This design was run with a modified .lib file in place of the original IHP SG13G2 PDK's. Gate delays, capacitances and power were changed (see the excerpt below), so these are not the results of the original IHP SG13G2. The PDK's .lef, .gds and wire RC files are unchanged.

===== config.mk =====
export PLATFORM = ihp-sg13g2
export DESIGN_NAME = field_fetch
export DESIGN_NICKNAME = d
export VERILOG_FILES = /design/src/rtl/field_fetch.sv
export SDC_FILE = /design/constraint.sdc
export NUM_CORES = 1
export LEC_CHECK = 0
export ABC_AREA = 1
export ABC_CLOCK_PERIOD_IN_PS = 1400
export BUFFER_PORTS_ARGS = -buffer_cell sg13g2_buf_2
export CAP_MARGIN = 20
export CORE_MARGIN = 20
export CORE_UTILIZATION = 45
export DETAILED_ROUTE_END_ITERATION = 12
export LIB_FILES = /design/modified/sg13g2_stdcell_typ_1p20V_25C.lib
export PLACE_DENSITY = 0.7
export REMOVE_ABC_BUFFERS = 1
export SYNTH_ARGS = -nofsm -noshare
export SYNTH_HDL_FRONTEND = slang
export SYNTH_SLANG_ARGS = --single-unit

===== constraint.sdc =====
create_clock -name clk -period 1.4 [get_ports clk]
set_clock_uncertainty 0.15 [all_clocks]
set_input_delay 0.21 -clock clk [delete_from_list [all_inputs] [get_ports clk]]
set_output_delay 0.21 -clock clk [all_outputs]
set_load 0.01 [all_outputs]

===== src/rtl/field_fetch.sv =====
// MIX operand field fetch: reads one memory word, masks bytes L..R and the sign, and right-aligns the field.
// Define FIELD_FETCH_CHECK_EN to reject fields with L>R or R>5 without a memory read (field_err=1).
module field_fetch (
  input  logic        clk,
  input  logic        rst,
  input  logic        start,
  input  logic [11:0] addr,
  input  logic [5:0]  field,
  output logic        busy,
  output logic        mem_rd,
  output logic [11:0] mem_addr,
  input  logic        mem_ack,
  input  logic [30:0] mem_data,
  output logic        out_valid,
  input  logic        out_ready,
  output logic [30:0] operand,
  output logic        field_err
);

  typedef enum logic [1:0] {IDLE, READ, SHIFT, HOLD} state_t;

  state_t      state, state_nx;
  logic [11:0] addr_q, addr_nx;
  logic [5:0]  field_q, field_nx;
  logic [30:0] word_q, word_nx;
  logic [2:0]  cnt_q, cnt_nx;
  logic        err_q, err_nx;

  logic [2:0]  fl, fr, l_eff, r_eff;
  logic [30:0] masked;
  logic        field_bad;

  assign fl    = field_q[5:3];
  assign fr    = field_q[2:0];
  // Byte positions run 1..5; L=0 only selects the sign, and R above 5 saturates.
  assign l_eff = (fl == 3'd0) ? 3'd1 : fl;
  assign r_eff = (fr > 3'd5) ? 3'd5 : fr;

`ifdef FIELD_FETCH_CHECK_EN
  assign field_bad = (field[5:3] > field[2:0]) || (field[2:0] > 3'd5);
`else
  assign field_bad = 1'b0;
`endif

  always_comb begin
    masked     = '0;
    masked[30] = mem_data[30] & (fl == 3'd0);
    for (int i = 1; i <= 5; i++) begin
      if (3'(i) >= l_eff && 3'(i) <= r_eff)
        masked[6*(5-i) +: 6] = mem_data[6*(5-i) +: 6];
    end
  end

  always_comb begin
    // NOTE: every signal gets a default before the case so no path infers a latch.
    state_nx = state;
    addr_nx  = addr_q;
    field_nx = field_q;
    word_nx  = word_q;
    cnt_nx   = cnt_q;
    err_nx   = err_q;
    case (state)
      IDLE: begin
        if (start) begin
          addr_nx  = addr;
          field_nx = field;
          word_nx  = '0;
          cnt_nx   = 3'd0;
          err_nx   = field_bad;
          state_nx = field_bad ? HOLD : READ;
        end
      end
      READ: begin
        if (mem_ack) begin
          word_nx = masked;
          if (r_eff == 3'd5) begin
            state_nx = HOLD;
          end else begin
            cnt_nx   = 3'd5 - r_eff;
            state_nx = SHIFT;
          end
        end
      end
      SHIFT: begin
        word_nx = {word_q[30], 6'd0, word_q[29:6]};
        cnt_nx  = cnt_q - 3'd1;
        if (cnt_q == 3'd1) state_nx = HOLD;
      end
      HOLD: begin
        if (out_ready) begin
          err_nx   = 1'b0;
          state_nx = IDLE;
        end
      end
      default: state_nx = IDLE;
    endcase
  end

  // NOTE: sequential state uses non-blocking assignments so all registers update together.
  always_ff @(posedge clk or posedge rst) begin
    if (rst) begin
      state   <= IDLE;
      addr_q  <= '0;
      field_q <= '0;
      word_q  <= '0;
      cnt_q   <= '0;
      err_q   <= 1'b0;
    end else begin
      state   <= state_nx;
      addr_q  <= addr_nx;
      field_q <= field_nx;
      word_q  <= word_nx;
      cnt_q   <= cnt_nx;
      err_q   <= err_nx;
    end
  end

  assign busy      = (state != IDLE);
  assign mem_rd    = (state == READ);
  assign mem_addr  = addr_q;
  assign out_valid = (state == HOLD);
  assign operand   = out_valid ? word_q : '0;

`ifdef FIELD_FETCH_CHECK_EN
  assign field_err = out_valid & err_q;
`else
  assign field_err = 1'b0;
`endif

endmodule


===== ihp-sg13g2_excerpts/config.mk =====
# From ihp-sg13g2/config.mk (excerpt)
# A value set with ?= is a default, which the design's own settings replace.
export DONT_USE_CELLS += \
sg13g2_lgcp_1 \
sg13g2_sighold \
sg13g2_slgcp_1 \
sg13g2_dfrbp_2
export MIN_ROUTING_LAYER    ?= Metal2
export MAX_ROUTING_LAYER    ?= Metal5

===== ihp-sg13g2_excerpts/tech.lef =====
# From ihp-sg13g2/lef/sg13g2_tech.lef (excerpt)
LAYER Metal2
  TYPE ROUTING ;
  DIRECTION VERTICAL ;
  PITCH 0.48 ;
  WIDTH 0.20 ;
END Metal2
LAYER Metal3
  TYPE ROUTING ;
  DIRECTION HORIZONTAL ;
  PITCH 0.42 ;
  WIDTH 0.20 ;
END Metal3
LAYER Metal4
  TYPE ROUTING ;
  DIRECTION VERTICAL ;
  PITCH 0.48 ;
  WIDTH 0.20 ;
END Metal4
LAYER Metal5
  TYPE ROUTING ;
  DIRECTION HORIZONTAL ;
  PITCH 0.42 ;
  WIDTH 0.20 ;
END Metal5
# From ihp-sg13g2/lef/sg13g2_stdcell.lef (excerpt)
SITE CoreSite
  CLASS CORE ;
  SIZE 0.48 BY 3.78 ;
END CoreSite

===== ihp-sg13g2_excerpts/setRC.tcl =====
# From ihp-sg13g2/setRC.tcl (excerpt)
# kohm/um and pF/um, for estimates until the routed wires are extracted.
set_layer_rc -layer Metal2 -resistance 2.53519E-03 -capacitance 1.69121E-04
set_layer_rc -layer Metal3 -resistance 1.54329E-03 -capacitance 1.82832E-04
set_layer_rc -layer Metal4 -resistance 6.31424E-04 -capacitance 1.66454E-04
set_layer_rc -layer Metal5 -resistance 6.84051E-04 -capacitance 8.57431E-05
set_wire_rc -signal -resistance 2.07259E-03 -capacitance 1.73072E-04
set_wire_rc -clock -resistance 2.48603E-03 -capacitance 1.44812E-04

===== ihp-sg13g2_excerpts/modified/cells.lib =====
/* Modified .lib (not the original IHP SG13G2 values) */
/* Excerpt of the modified library that the flow read. It holds, for a selection of cell families,
   the type with the most total area after synthesis of run 1. Some cells of the worst setup path
   after synthesis of run 1 are included. Some of that path's arcs have their delay table, with only
   the index points near the path's slews and loads. The other tables are samples, cut to their
   first index points. Other cells, attributes and tables are omitted. */
/* /design/modified/sg13g2_stdcell_typ_1p20V_25C.lib (modified) */
library (sg13g2_stdcell_typ_1p20V_25C) {
  delay_model : table_lookup;
  capacitive_load_unit (1,pf);
  leakage_power_unit : "1pW";
  time_unit : "1ns";
  voltage_unit : "1V";
  nom_voltage : 1.2;
  power_lut_template (POWER_7x7ds1) {
    variable_1 : input_transition_time;
    variable_2 : total_output_net_capacitance;
  }
  lu_table_template (TIMING_DELAY_7x7ds1) {
    variable_1 : input_net_transition;
    variable_2 : total_output_net_capacitance;
  }
  power_lut_template (passive_POWER_7x1ds1) {
    variable_1 : input_transition_time;
  }
  cell (sg13g2_a21oi_1) {
    area : 9.072;
    cell_leakage_power : 84.713;
    pin (Y) {
      direction : "output";
      function : "!((A1*A2)+B1)";
      timing () {
        related_pin : "A1";
        timing_sense : negative_unate;
        timing_type : combinational;
        cell_rise (TIMING_DELAY_7x7ds1) {
          index_1 ("0.0186, 0.0966");
          index_2 ("0.001, 0.0234, 0.039");
          values ( \
            "0.0351826, 0.134027, 0.201552", \
            "0.0544859, 0.158371, 0.226214" \
          );
        }
      }
    }
    pin (A1) {
      direction : "input";
      capacitance : 0.00262211;
      rise_capacitance : 0.00259775;
      fall_capacitance : 0.00264647;
    }
    pin (A2) {
      direction : "input";
      capacitance : 0.00265306;
      rise_capacitance : 0.00269336;
      fall_capacitance : 0.00261275;
    }
    pin (B1) {
      direction : "input";
      capacitance : 0.00250411;
      rise_capacitance : 0.00256546;
      fall_capacitance : 0.00244278;
    }
  }
  cell (sg13g2_and2_1) {
    area : 9.072;
    cell_leakage_power : 85.3182;
    pin (X) {
      direction : "output";
      function : "(A*B)";
      timing () {
        related_pin : "A";
        timing_sense : positive_unate;
        timing_type : combinational;
        cell_rise (TIMING_DELAY_7x7ds1) {
          index_1 ("0.0966, 0.174");
          index_2 ("0.001, 0.0234, 0.039");
          values ( \
            "0.0571226, 0.0975821, 0.122886", \
            "0.0693744, 0.110313, 0.135748" \
          );
        }
      }
    }
    pin (A) {
      direction : "input";
      capacitance : 0.00266969;
      rise_capacitance : 0.00267159;
      fall_capacitance : 0.00266778;
    }
    pin (B) {
      direction : "input";
      capacitance : 0.00266293;
      rise_capacitance : 0.00271897;
      fall_capacitance : 0.00260688;
    }
  }
  cell (sg13g2_buf_1) {
    area : 7.2576;
    pin (X) {
      direction : "output";
      function : "A";
      timing () {
        related_pin : "A";
        timing_sense : positive_unate;
        timing_type : combinational;
        cell_rise (TIMING_DELAY_7x7ds1) {
          index_1 ("0.0186, 0.0966, 0.174");
          index_2 ("0.001, 0.0234, 0.039");
          values ( \
            "0.0392637, 0.0910989, 0.125524", \
            "0.0655497, 0.11789, 0.152371", \
            "0.0819925, 0.134915, 0.169331" \
          );
        }
      }
    }
    pin (A) {
      direction : "input";
      capacitance : 0.00187861;
      rise_capacitance : 0.00190297;
      fall_capacitance : 0.00185426;
    }
  }
  cell (sg13g2_buf_8) {
    area : 23.5872;
    cell_leakage_power : 616.494;
    pin (X) {
      direction : "output";
      function : "A";
    }
    pin (A) {
      direction : "input";
      capacitance : 0.0071096;
      rise_capacitance : 0.00722835;
      fall_capacitance : 0.00699086;
    }
  }
  cell (sg13g2_dfrbpq_1) {
    area : 48.9888;
    cell_leakage_power : 316.52;
    pin (Q) {
      direction : "output";
      function : "IQ";
      timing () {
        related_pin : "CLK";
        timing_sense : non_unate;
        timing_type : rising_edge;
        cell_rise (TIMING_DELAY_7x7ds1) {
          index_1 ("0.0186, 0.0966");
          index_2 ("0.001, 0.0234, 0.039, 0.0648");
          values ( \
            "0.156312, 0.221556, 0.264872, 0.336742", \
            "0.193883, 0.259702, 0.303134, 0.374646" \
          );
        }
      }
    }
    pin (CLK) {
      direction : "input";
      capacitance : 0.00254811;
      rise_capacitance : 0.0027318;
      fall_capacitance : 0.00233379;
      internal_power () {
        rise_power (passive_POWER_7x1ds1) {
          index_1 ("0.0186, 0.0966");
          values ( \
            "0.0142504, 0.013752" \
          );
        }
      }
    }
    pin (D) {
      direction : "input";
      capacitance : 0.00130605;
      rise_capacitance : 0.00129677;
      fall_capacitance : 0.00131534;
    }
    pin (RESET_B) {
      direction : "input";
      capacitance : 0.00467973;
      rise_capacitance : 0.00468886;
      fall_capacitance : 0.00467211;
    }
    ff (IQ,IQN) {
      clear : "RESET_B'";
      clocked_on : "CLK";
      next_state : "D";
    }
  }
  cell (sg13g2_inv_1) {
    area : 5.4432;
    cell_leakage_power : 33.3917;
    pin (Y) {
      direction : "output";
      function : "!(A)";
    }
    pin (A) {
      direction : "input";
      capacitance : 0.00232263;
      rise_capacitance : 0.00236455;
      fall_capacitance : 0.00228073;
    }
  }
  cell (sg13g2_inv_4) {
    area : 10.8864;
    pin (Y) {
      direction : "output";
      function : "!(A)";
      timing () {
        related_pin : "A";
        timing_sense : negative_unate;
        timing_type : combinational;
        cell_fall (TIMING_DELAY_7x7ds1) {
          index_1 ("0.0966, 0.174, 0.3294");
          index_2 ("0.001, 0.0936");
          values ( \
            "0.0239852, 0.0882577", \
            "0.0299504, 0.11372", \
            "0.0373911, 0.151841" \
          );
        }
      }
    }
    pin (A) {
      direction : "input";
      capacitance : 0.00908909;
      rise_capacitance : 0.00925206;
      fall_capacitance : 0.00892604;
    }
  }
  cell (sg13g2_mux2_1) {
    area : 18.144;
    cell_leakage_power : 201.998;
    pin (X) {
      direction : "output";
      function : "(!S*A0)+(S*A1)";
      timing () {
        related_pin : "A0";
        timing_sense : positive_unate;
        timing_type : combinational;
        cell_rise (TIMING_DELAY_7x7ds1) {
          index_1 ("0.0186, 0.0966, 0.174");
          index_2 ("0.001, 0.0234, 0.039");
          values ( \
            "0.0590995, 0.111927, 0.145133", \
            "0.0856657, 0.138743, 0.172021", \
            "0.103744, 0.157489, 0.190874" \
          );
        }
      }
    }
    pin (A0) {
      direction : "input";
      capacitance : 0.00219663;
      rise_capacitance : 0.00223018;
      fall_capacitance : 0.00216308;
    }
    pin (A1) {
      direction : "input";
      capacitance : 0.00227884;
      rise_capacitance : 0.00231225;
      fall_capacitance : 0.00224543;
    }
    pin (S) {
      direction : "input";
      capacitance : 0.00398974;
      rise_capacitance : 0.00402631;
      fall_capacitance : 0.00395318;
    }
  }
  cell (sg13g2_nand2_1) {
    area : 7.2576;
    cell_leakage_power : 52.8096;
    pin (Y) {
      direction : "output";
      function : "!(A*B)";
      timing () {
        related_pin : "A";
        timing_sense : negative_unate;
        timing_type : combinational;
        cell_rise (TIMING_DELAY_7x7ds1) {
          index_1 ("0.0186, 0.0966, 0.174");
          index_2 ("0.001, 0.0234, 0.039");
          values ( \
            "0.0174929, 0.0668824, 0.100174", \
            "0.0336533, 0.099725, 0.134204", \
            "0.0417181, 0.125747, 0.164344" \
          );
        }
      }
      internal_power () {
        related_pin : "B";
        rise_power (POWER_7x7ds1) {
          index_1 ("0.0186, 0.0966, 0.174");
          index_2 ("0.001, 0.0234");
          values ( \
            "0.00149616, 0.00160932", \
            "0.00137915, 0.00150491", \
            "0.00146838, 0.00145761" \
          );
        }
      }
    }
    pin (A) {
      direction : "input";
      capacitance : 0.00279935;
      rise_capacitance : 0.00283981;
      fall_capacitance : 0.00275889;
    }
    pin (B) {
      direction : "input";
      capacitance : 0.00288878;
      rise_capacitance : 0.00300315;
      fall_capacitance : 0.00277439;
    }
  }
  cell (sg13g2_nor2_1) {
    area : 7.2576;
    cell_leakage_power : 69.6557;
    pin (Y) {
      direction : "output";
      function : "!(A+B)";
      internal_power () {
        related_pin : "B";
        rise_power (POWER_7x7ds1) {
          index_1 ("0.0186, 0.0966");
          index_2 ("0.001, 0.0234");
          values ( \
            "0.00264085, 0.00313479", \
            "0.00254223, 0.00283533" \
          );
        }
      }
    }
    pin (A) {
      direction : "input";
      capacitance : 0.00282783;
      rise_capacitance : 0.00280133;
      fall_capacitance : 0.00285434;
    }
    pin (B) {
      direction : "input";
      capacitance : 0.00271473;
      rise_capacitance : 0.00278328;
      fall_capacitance : 0.00264617;
    }
  }
  cell (sg13g2_nor2_2) {
    area : 10.8864;
    pin (Y) {
      direction : "output";
      function : "!(A+B)";
      timing () {
        related_pin : "A";
        timing_sense : negative_unate;
        timing_type : combinational;
        cell_rise (TIMING_DELAY_7x7ds1) {
          index_1 ("0.0186, 0.0966, 0.174");
          index_2 ("0.001, 0.0234");
          values ( \
            "0.0279702, 0.0754041", \
            "0.044537, 0.0971976", \
            "0.0529592, 0.114118" \
          );
        }
      }
    }
    pin (A) {
      direction : "input";
      capacitance : 0.00539709;
      rise_capacitance : 0.00535457;
      fall_capacitance : 0.00543961;
    }
    pin (B) {
      direction : "input";
      capacitance : 0.00521202;
      rise_capacitance : 0.00534854;
      fall_capacitance : 0.00507548;
    }
  }
  cell (sg13g2_o21ai_1) {
    area : 9.072;
    cell_leakage_power : 138.038;
    pin (Y) {
      direction : "output";
      function : "!((A1+A2)*B1)";
      timing () {
        related_pin : "A1";
        timing_sense : negative_unate;
        timing_type : combinational;
        cell_rise (TIMING_DELAY_7x7ds1) {
          index_1 ("0.0186, 0.0966, 0.174");
          index_2 ("0.001, 0.0234");
          values ( \
            "0.0461206, 0.154303", \
            "0.0657903, 0.176662", \
            "0.07858, 0.195798" \
          );
        }
      }
    }
    pin (A1) {
      direction : "input";
      capacitance : 0.00246123;
      rise_capacitance : 0.00252885;
      fall_capacitance : 0.00239361;
    }
    pin (A2) {
      direction : "input";
      capacitance : 0.00243864;
      rise_capacitance : 0.0025751;
      fall_capacitance : 0.00230217;
    }
    pin (B1) {
      direction : "input";
      capacitance : 0.00234303;
      rise_capacitance : 0.00240872;
      fall_capacitance : 0.00227734;
    }
  }
  cell (sg13g2_tielo) {
    area : 7.2576;
    cell_leakage_power : 34.7088;
    pin (L_LO) {
      direction : "output";
      function : "0";
    }
  }
  cell (sg13g2_xnor2_1) {
    area : 14.5152;
    cell_leakage_power : 171.395;
    pin (Y) {
      direction : "output";
      function : "!(A^B)";
      timing () {
        related_pin : "A";
        timing_sense : non_unate;
        timing_type : combinational;
        cell_rise (TIMING_DELAY_7x7ds1) {
          index_1 ("0.0186, 0.0966, 0.174");
          index_2 ("0.001, 0.0234");
          values ( \
            "0.0380773, 0.13049", \
            "0.0573565, 0.153008", \
            "0.069333, 0.172457" \
          );
        }
      }
    }
    pin (A) {
      direction : "input";
      capacitance : 0.00545314;
      rise_capacitance : 0.00548533;
      fall_capacitance : 0.00542094;
    }
    pin (B) {
      direction : "input";
      capacitance : 0.00493566;
      rise_capacitance : 0.00495632;
      fall_capacitance : 0.004915;
    }
  }
}

(results with the modified .lib)
Cells and area after synthesis of run 1, for the excerpt's cell types
{"cell_type": "dfrbpq_1", "count": 54, "area_um2": 2645.4}
{"cell_type": "nor2_1", "count": 86, "area_um2": 624.2}
{"cell_type": "nand2_1", "count": 54, "area_um2": 391.9}
{"cell_type": "mux2_1", "count": 14, "area_um2": 254.0}
{"cell_type": "and2_1", "count": 22, "area_um2": 199.6}
{"cell_type": "a21oi_1", "count": 21, "area_um2": 190.5}
{"cell_type": "o21ai_1", "count": 14, "area_um2": 127.0}
{"cell_type": "inv_1", "count": 23, "area_um2": 125.2}
{"cell_type": "buf_8", "count": 5, "area_um2": 117.9}
{"cell_type": "nor2_2", "count": 4, "area_um2": 43.5}
{"cell_type": "buf_1", "count": 4, "area_um2": 29.0}
{"cell_type": "inv_4", "count": 2, "area_um2": 21.8}
{"cell_type": "xnor2_1", "count": 1, "area_um2": 14.5}
{"cell_type": "tielo", "count": 1, "area_um2": 7.3}
{"cell_type": "other types (12)", "count": 67, "area_um2": 700.4}
{"cell_type": "total", "count": 372, "area_um2": 5492.2}

Worst setup path after synthesis of run 1, arc by arc
Ideal clock, no wire load.
{"block": "synth_launch", "path_type": "register -> output", "launch_clock_arrival_ns": 0.0000}
{"cell_type": "dfrbpq_1", "pins": "CLK->Q", "edges": "rise->rise", "input_slew_ns": 0.0000, "fanout": 5, "load_pF": 0.0285, "cell_delay_ns": 0.2266}
{"cell_type": "inv_4", "pins": "A->Y", "edges": "rise->fall", "input_slew_ns": 0.1235, "fanout": 3, "load_pF": 0.0129, "cell_delay_ns": 0.0352}
{"cell_type": "nor2_2", "pins": "A->Y", "edges": "fall->rise", "input_slew_ns": 0.0246, "fanout": 7, "load_pF": 0.0195, "cell_delay_ns": 0.0687}
{"cell_type": "buf_1", "pins": "A->X", "edges": "rise->rise", "input_slew_ns": 0.0694, "fanout": 10, "load_pF": 0.0340, "cell_delay_ns": 0.1320}
{"cell_type": "and2_1", "pins": "A->X", "edges": "rise->rise", "input_slew_ns": 0.1159, "fanout": 1, "load_pF": 0.0100, "cell_delay_ns": 0.0765}
{"block": "synth_path_end", "t_arrival_ns": 0.5390, "required_time_ns": 1.0400, "slack_ns": 0.5010}

(results with the modified .lib)
==> flow_metrics.tcl, run 1 <==
set metrics [dict create \
    run_status "completed" \
    hold-path-cell-count 3 \
    floorplan.die_area_um2 22640 \
    metal3RoutedLength_um 5633 \
    cts_repair_resize_count 0 \
    critPathMaxFanout 8 \
    grt_setup_unrepaired "false" \
    final-hold-violation-count 0 \
    max_freq_ghz 0.7708 \
    vias 2671 \
    num-fill-cells 683 \
    endpoint_kind "output pin" \
    ir_worst_vdd_uv 19060 \
    setup_viol_count_final 0 \
    timing_max_transition_violations_final 0 \
    library_cells_used_by_synthesis 26 \
    internal_power_mw 5.278 \
    layout_setup_ws_ps 102.6 \
    drc 0 \
    final_cells 498 \
    antennaDiodeCount 0 \
    synth_cells 372 \
    holdPathEnd "field_q[0]" \
    reg2reg_setup_slack_ps 270 \
    die_h_um 150.5 \
    synth_common_cells "86 x sg13g2_nor2_1, 54 x sg13g2_dfrbpq_1, 54 x sg13g2_nand2_1" \
    clk_pin_slew_ps 40 \
    cts_inserted_buffers 9 \
    cts_post_setup_buffers_inserted 0 \
    drv_fanout 0 \
    clock-root-buffer "sg13g2_buf_4" \
    synthToLayoutAreaGrowth_pct 19.03 \
    wl_per_cell_um 23.71 \
    synth_top_cell_area_share_pct 48.17 \
    gr_util_all_layers_pct 7.039 \
    timing.max_cap.violations 0 \
    grt_max_degree 9 \
    max_stage_delay_ps 260 \
    io_buffer_count 99 \
    postSynth.topFlopCell "sg13g2_dfrbpq_1" \
    setup.worst_path.class "reg2out" \
    power.switching_fraction_pct 27.47 \
    timing.critical_path.from "state[0]" \
    timing.rr.end "word_q[24]" \
    critical_path.cell_chain "inv_4, nor2_2, buf_1, buf_1, and2_1, buf_2" \
    fin_crit_sh_pct 92.67 \
    dpl.hpwl_um 9711 \
    netlist_area_um2 5492 \
    seq_area_frac_synth_pct 48.17 \
    share_comb_of_total_power_pct 34.8 \
    multiInputGateArea_um2 2449 \
    p_total_mw 7.278 \
    synth_warnings 1 \
    remaining_antenna_violation_count_after_routing 0 \
    core_area_um2 11630 \
    skew_pair_late_insertion_delay_ps 170 \
    wl_metal4_um 105 \
    grt_pass1_wl_um 17790 \
    critPathMostFrequentCell "sg13g2_buf_1" \
    power_density_nw_per_um2 1113 \
    wirelength_metal2_um 6070 \
    critical_path_s_slowest_cell "sg13g2_dfrbpq_1" \
    ff2ff_path_depth 8 \
    ys_ff_latch 54 \
    synthDominantAreaCellType "sg13g2_dfrbpq_1" \
    pwr-share-seq_pct 58.5 \
    avgViaCountPerCell 5.363 \
    finalCoreUtilization_pct 56.19 \
    fin_worst_hold_slack_ps 22.04 \
    clock_path_buffers 2 \
    dr.max_layer_used "Metal4" \
    finalWeightedCongestion 0.5579 \
    drt_first_iter_violations 120 \
    switchingPower_mw 2.000 \
    worstReg2RegStart "state[0]" \
    worstHoldPathType "in2reg" \
    initial_core_util_pct 47.21 \
    cts_num_sinks 54 \
    first_global_vias 2828 \
    detailedRoute.firstPassIterationCount 4 \
    ff_latch_area_um2 2645 \
    die_width_um 150.5 \
    min-delay-start "field[0]" \
    well_tap_count 0 \
    remaining_global_route_overflow 0 \
    timing.critical_path.arrival_ps 940 \
    antenna_violations_before_repair 0 \
    syn_area_per_cell_um2 14.76 \
    dp_slack_ps 285.5 \
    numPlacedInstances 487 \
    tightest_slew_ps 281.6 \
    synth.most_common_cell "sg13g2_nor2_1" \
    std_cell_rows 28 \
    wirelength_um 11810 \
    synth_area_leaders "sg13g2_dfrbpq_1 48%, sg13g2_nor2_1 11%, sg13g2_nand2_1 7.1%" \
    power_leakage_nw 221.6 \
    startpoint_type "register" \
    tritoncts "built" \
    pin_count 101 \
    h_tree_levels 3 \
    finalCriticalPeriod_ps 1297 \
    worstPathRequired_ps 1040 \
    final_layout_size_suffix_gt1_share_pct 25.70 \
    final_net_count 552 \
    power.share.clock_pct 6.7 \
    hold_fix_buffers_at_cts 0 \
    max_slew_margin_pct 88.77 \
]
[cells by family (layout without fill, tap and decap cells)]
logic type,Yosys count,count (layout),share of synthesized area (%)
and+or+nand+nor,223,223,33.70
other,1,1,0.1321
muxes,14,14,4.625
xor gates and xnor gates,1,1,0.2643
DFF,54,54,48.17
AOI/OAI and AO/OA,36,36,6.013
buffers and inverters,43,169,7.103
[metrics by stage]
stage | area (um2) | TNS (ps)
global route | 6537 | 0
CTS | 6537 | 0
detailed placement | 6396 | 0
global placement | 6396 | 0
floorplan | 5256 | -233.7
finish | 6537 | 0
[power by group through the flow]
stage          Sequential [mW]  Combinational, mW  Clock, mW
2_1_floorplan             4.25               1.67          0
3_3_place_gp              4.27               2.51          0
3_5_place_dp              4.28               2.56          0
4_1_cts                   4.26               2.57      0.501
5_1_grt                   4.32               2.86      0.555
6_report                  4.26               2.53      0.485
[layout make-up]
class | count | area share (%)
clock buffers | 9 | 1.998
clock inverters | 2 | 0.1665
inverters | 26 | 2.359
multi-input cells | 274 | 37.47
flip-flops and latches | 54 | 40.47
tie cells | 1 | 0.1110
repair buffers | 132 | 17.43
[placed cells by master (no fill, tap or decap), types with 21 or more instances in the layout]
cell type	Yosys	layout
sg13g2_buf_2	5	100
sg13g2_nor2_1	86	86
sg13g2_nand2_1	54	54
sg13g2_dfrbpq_1	54	54
sg13g2_nor2b_1	32	32
sg13g2_buf_1	4	32
sg13g2_inv_1	23	25
sg13g2_and2_1	22	22
sg13g2_a21oi_1	21	21
[how the worst max path moves through the flow]
stage / to / slack, ps / cells past startpoint
finish: operand[5] / 100 / 6
global route: operand[5] / 10 / 6
CTS: operand[5] / 90 / 6
detailed placement: operand[5] / 290 / 6
global placement: operand[2] / 320 / 6
floorplan: cnt_q[0] / -30 / 7
[sequential cells by signal, summed over array words and instances (netlist names)]
register / count
cnt_q: 3
mem_addr: 12
state: 2
word_q: 31
field_q: 6
[critical path: cells and delay by family (launching register included)]
kind                   cells  cell delay [ps]
buffers and inverters      4              370
flip-flops                 1              260
AND/OR/NAND/NOR            2              140
[layer usage]
metal	track usage (%)	up-vias
Metal1	-	1459
Metal5	0	-
Metal4	0	0
Metal2	16.58	1186
Metal3	12.07	26
Note: power is estimated with default switching activity, not from simulation.
==> run 2: changes to the inputs <==
--- a/config.mk
+++ b/config.mk
@@ -13,7 +13,7 @@
 export CORE_UTILIZATION = 45
 export DETAILED_ROUTE_END_ITERATION = 12
 export LIB_FILES = /design/modified/sg13g2_stdcell_typ_1p20V_25C.lib
-export PLACE_DENSITY = 0.7
+export PLACE_DENSITY = 0.72
 export REMOVE_ABC_BUFFERS = 1
 export SYNTH_ARGS = -nofsm -noshare
 export SYNTH_HDL_FRONTEND = slang
(results with the modified .lib)
==> flow_metrics.tcl, run 2 (synthesis gave the netlist of run 1 again) <==
set metrics [dict create \
    core_area_um2 11630 \
    cts_inserted_buffers 9 \
    drc 0 \
    critical_path_s_slowest_cell "sg13g2_dfrbpq_1" \
    startpoint_type "register" \
    antenna_violations_before_repair 0 \
    critPathMaxFanout 8 \
    run_status "completed" \
    avgViaCountPerCell 5.232 \
    final-hold-violation-count 0 \
    antennaDiodeCount 0 \
    well_tap_count 0 \
    cts_post_setup_buffers_inserted 0 \
    wl_per_cell_um 23.47 \
    tightest_slew_ps 256.2 \
    power_leakage_nw 223.4 \
    timing.rr.end "word_q[23]" \
    ir_worst_vdd_uv 10170 \
    endpoint_kind "output pin" \
    worstHoldPathType "in2reg" \
    multiInputGateArea_um2 2449 \
    fin_crit_sh_pct 93.23 \
    die_h_um 150.5 \
    dpl.hpwl_um 9784 \
    max_stage_delay_ps 260 \
    critPathMostFrequentCell "sg13g2_buf_1" \
    grt_pass1_wl_um 17510 \
    initial_core_util_pct 47.21 \
    final_net_count 549 \
    regMostFlops "word_q" \
    timing.max_cap.violations 0 \
    worstReg2RegStart "state[0]" \
    clock_path_buffers 2 \
    cts_repair_resize_count 0 \
    finalWeightedCongestion 0.5619 \
    max_freq_ghz 0.7662 \
    io_buffer_count 99 \
    reg2reg_setup_slack_ps 300 \
    pin_count 101 \
    gr_util_all_layers_pct 7.021 \
    wl_metal4_um 290 \
    vias 2590 \
    endpoint "operand[19]" \
    floorplan.die_area_um2 22640 \
    timing.critical_path.arrival_ps 950 \
    finalCriticalPeriod_ps 1305 \
    worstPathRequired_ps 1040 \
    h_tree_levels 3 \
    setup_viol_count_final 0 \
    timing_max_transition_violations_final 0 \
    wirelength_um 11620 \
    postLayoutCellArea_um2 6516 \
    ff_latch_area_um2 2645 \
    setup.worst_path.class "reg2out" \
    detailedRoute.firstPassIterationCount 4 \
    drt_first_iter_violations 84 \
    metal3RoutedLength_um 5304 \
    final_layout_size_suffix_gt1_share_pct 25.86 \
    synthToLayoutAreaGrowth_pct 18.63 \
    hold_fix_buffers_at_cts 0 \
    grt_max_degree 9 \
    timing.critical_path.from "state[0]" \
    max_slew_margin_pct 89.78 \
    first_global_vias 2749 \
    layout.cells.most_common "sg13g2_buf_2" \
    tritoncts "built" \
    final.setup.tns_ps 0 \
    wirelength_metal2_um 6022 \
    critical_path.cell_chain "inv_4, nor2_2, buf_1, buf_1, and2_1, buf_2" \
    skew_pair_late_insertion_delay_ps 170 \
    remaining_global_route_overflow 0 \
    remaining_antenna_violation_count_after_routing 0 \
    num-fill-cells 672 \
    clk_pin_slew_ps 40 \
    std_cell_rows 28 \
    grt_setup_unrepaired "false" \
    clock-root-buffer "sg13g2_buf_4" \
    final_cell_mix "100 x sg13g2_buf_2, 86 x sg13g2_nor2_1, 54 x sg13g2_nand2_1, 54 x sg13g2_dfrbpq_1, 32 x sg13g2_nor2b_1" \
    largest_reg_flops 31 \
    ff2ff_path_depth 7 \
    cts_num_sinks 54 \
    fin_worst_hold_slack_ps 22.28 \
    drv_fanout 0 \
    die_width_um 150.5 \
    power_density_nw_per_um2 1114 \
    post_dp_cell_area_um2 6374 \
]
==> run 2: stage by stage <==
step	total power, mW	utilization, %	cells	worst slack [ps]
2_1_floorplan	5.913	-	355	-26.82
3_3_place_gp	6.758	54.79	484	303.7
3_5_place_dp	6.835	54.79	484	273.0
4_1_cts	7.314	56.00	495	79.21
5_1_grt	7.683	56.00	495	20.38
6_report	7.258	56.00	495	94.84
==> run 2: critical path, delay by kind of cell (launching register included) <==
family / cells / cell delay (ps)
buf+inv: 4 / 380
simple gates: 2 / 140
flops: 1 / 260
==> run 2: area by class of cell <==
type	instances	share of cell area, %
clock buffer	9	2.005
tie	1	0.1114
clock inverter	2	0.1671
sequential	54	40.60
inverter	26	2.367
timing repair buffer	129	17.15
multi-input combinational	274	37.59
==> run 2: worst min path at each step <==
stage                    start  slack [ps]  cells past startpoint    endpoint
floorplan           word_q[24]          90                      2  word_q[24]
global placement    word_q[24]         100                      2  word_q[24]
detailed placement  word_q[24]         100                      2  word_q[24]
CTS                   field[0]          10                      3  field_q[0]
global route          field[4]          10                      3  field_q[4]
finish                field[0]          20                      3  field_q[0]
==> run 2: where the power goes <==
| group | internal, mW | switching (mW) |
|---|---|---|
| logic | 1.11 | 1.40 |
| clock network | 0.184 | 0.298 |
| registers | 3.98 | 0.285 |
==> run 2: metal layers <==
metal | vias to the layer above | track usage, % | part of all wire, %
Metal1 | 1448 | - | -
Metal4 | 0 | 0.2690 | 2.5
Metal3 | 39 | 11.58 | 46
Metal5 | - | 0 | 0
Metal2 | 1103 | 16.87 | 52
==> run 3: changes to the inputs <==
--- a/config.mk
+++ b/config.mk
@@ -6,7 +6,7 @@
 export NUM_CORES = 1
 export LEC_CHECK = 0
 export ABC_AREA = 1
-export ABC_CLOCK_PERIOD_IN_PS = 1400
+export ABC_CLOCK_PERIOD_IN_PS = 1300
 export BUFFER_PORTS_ARGS = -buffer_cell sg13g2_buf_2
 export CAP_MARGIN = 20
 export CORE_MARGIN = 20
@@ -15,6 +15,7 @@
 export LIB_FILES = /design/modified/sg13g2_stdcell_typ_1p20V_25C.lib
 export PLACE_DENSITY = 0.72
 export REMOVE_ABC_BUFFERS = 1
+export SETUP_SLACK_MARGIN = 0.2
 export SYNTH_ARGS = -nofsm -noshare
 export SYNTH_HDL_FRONTEND = slang
 export SYNTH_SLANG_ARGS = --single-unit
==> constraint.sdc (replaced) <==
create_clock -name clk -period 1.3 [get_ports clk]
set_clock_uncertainty 0.15 [all_clocks]
set_input_delay 0.195 -clock clk [delete_from_list [all_inputs] [get_ports clk]]
set_output_delay 0.195 -clock clk [all_outputs]
set_load 0.01 [all_outputs]
(results with the modified .lib)
==> flow_metrics.tcl, run 3 (synthesis gave the netlist of run 1 again) <==
set metrics [dict create \
    run_status "completed" \
    hold-path-cell-count 3 \
    antennaDiodeCount 0 \
    critPathMaxFanout 6 \
    wl_per_cell_um 23.42 \
    std_cell_rows 28 \
    post_dp_cell_area_um2 6399 \
    dp_slack_ps 169.3 \
    clock-root-buffer "sg13g2_buf_4" \
    dpl.hpwl_um 9571 \
    die_width_um 150.5 \
    switchingPower_mw 2.237 \
    first_global_vias 2840 \
    final.setup.tns_ps 0 \
    pin_count 101 \
    ff2ff_path_depth 10 \
    initial_core_util_pct 47.21 \
    drv_fanout 0 \
    timing_max_transition_violations_final 0 \
    finalCriticalPeriod_ps 1073 \
    avgViaCountPerCell 5.269 \
    internal_power_mw 5.909 \
    remaining_global_route_overflow 0 \
    final_cell_mix "105 x sg13g2_buf_2, 85 x sg13g2_nor2_1, 54 x sg13g2_nand2_1" \
    tritoncts "built" \
    layout_setup_ws_ps 227.4 \
    drt_first_iter_violations 140 \
    share_comb_of_total_power_pct 37.4 \
    cts_inserted_buffers 9 \
    io_buffer_count 99 \
    power_density_nw_per_um2 1180 \
    antenna_violations_before_repair 0 \
    power.switching_fraction_pct 27.46 \
    fin_crit_sh_pct 82.51 \
    synthToLayoutAreaGrowth_pct 25.74 \
    pwr-share-seq_pct 56.2 \
    skew_pair_late_insertion_delay_ps 170 \
    final_layout_size_suffix_gt1_share_pct 28.10 \
    holdPathEnd "word_q[28]" \
    drc 0 \
    worstHoldPathType "in2reg" \
    grt_max_degree 9 \
    setup.worst_path.class "reg2out" \
    detailedRoute.firstPassIterationCount 4 \
    timing.critical_path.arrival_ps 730 \
    worstReg2RegStart "state[1]" \
    worstPathRequired_ps 950 \
    final_net_count 570 \
    clk_pin_slew_ps 40 \
    wirelength_metal2_um 6238 \
    min-delay-start "mem_data[28]" \
    gr_util_all_layers_pct 7.246 \
    metal3RoutedLength_um 5458 \
    timing.rr.end "word_q[9]" \
    tightest_slew_ps 265.2 \
    timing.max_cap.violations 0 \
    power.share.clock_pct 6.4 \
    endpoint_kind "output pin" \
    regMostFlops "word_q" \
    wl_metal4_um 391 \
    reg2reg_setup_slack_ps 250 \
    postLayoutCellArea_um2 6906 \
    die_h_um 150.5 \
    layout.cells.most_common "sg13g2_buf_2" \
    grt_pass1_wl_um 18120 \
    wirelength_um 12090 \
    cts_num_sinks 54 \
    h_tree_levels 3 \
    max_freq_ghz 0.9323 \
    floorplan.die_area_um2 22640 \
    clock_path_buffers 2 \
    max_slew_margin_pct 89.42 \
    vias 2719 \
    remaining_antenna_violation_count_after_routing 0 \
    final-hold-violation-count 0 \
    setup_viol_count_final 0 \
    largest_reg_flops 31 \
    well_tap_count 0 \
    startpoint_type "register" \
    core_area_um2 11630 \
    grt_setup_unrepaired "true" \
    finalWeightedCongestion 0.5574 \
    ir_worst_vdd_uv 8102 \
    power_leakage_nw 217.1 \
]
[run 3: cell type report]
type | instances | area, um2
Fill cell | 665 | 4728
Sequential cell | 54 | 2649
Multi-Input combinational cell | 274 | 2453
Timing Repair Buffer | 150 | 1499
Inverter | 26 | 156.0
Clock buffer | 9 | 130.6
Clock inverter | 2 | 10.89
Tie cell | 1 | 7.258
[run 3: worst max path at each step]
stage / start / to / slack, ps / depth (start not counted)
after floorplan: state[0] / cnt_q[0] / -130 / 7
after global routing: state[1] / operand[11] / 180 / 6
after detailed placement: state[0] / word_q[21] / 170 / 8
final: state[1] / operand[11] / 230 / 6
after CTS: state[1] / operand[25] / 200 / 6
after global placement: state[0] / operand[14] / 210 / 6
[run 3: power groups by stage]
stage / clock network, mW / registers [mW] / logic, mW
6_report: 0.525 / 4.58 / 3.04
5_1_grt: 0.603 / 4.64 / 3.38
4_1_cts: 0.544 / 4.58 / 2.86
3_5_place_dp: 0 / 4.60 / 2.75
3_3_place_gp: 0 / 4.60 / 2.69
2_1_floorplan: 0 / 4.57 / 1.80
[run 3: routing by layer]
metal | up-vias | track usage, % | share of wire [%]
Metal3 | 48 | 11.64 | 45
Metal4 | 0 | 0.4553 | 3.2
Metal1 | 1495 | - | -
Metal5 | - | 0 | 0
Metal2 | 1176 | 17.63 | 52
[run 3: stage by stage]
step	cells	util, %	total power, mW	hold slack, ps
2_1_floorplan	355	-	6.368	89.49
3_3_place_gp	487	55.01	7.289	97.43
3_5_place_dp	487	55.01	7.358	102.6
4_1_cts	506	57.35	7.978	2.003
5_1_grt	516	59.36	8.624	0.03017
6_report	516	59.36	8.146	14.22
[run 3: critical path, stage by stage, from the launching register on]
cell and delay [ps]:
sg13g2_dfrbpq_2 210, sg13g2_inv_4 30, sg13g2_nor2_2 60, sg13g2_buf_8 80, sg13g2_buf_2 60, sg13g2_and2_1 50, sg13g2_buf_2 60
[run 3: what timing repair did]
item	in CTS	in global routing
resized for setup	12	16
hold endpoints to repair	4	4
setup buffers	4	6
endpoints found under the setup margin	39	33
pin swaps	2	2
hold buffers	4	4
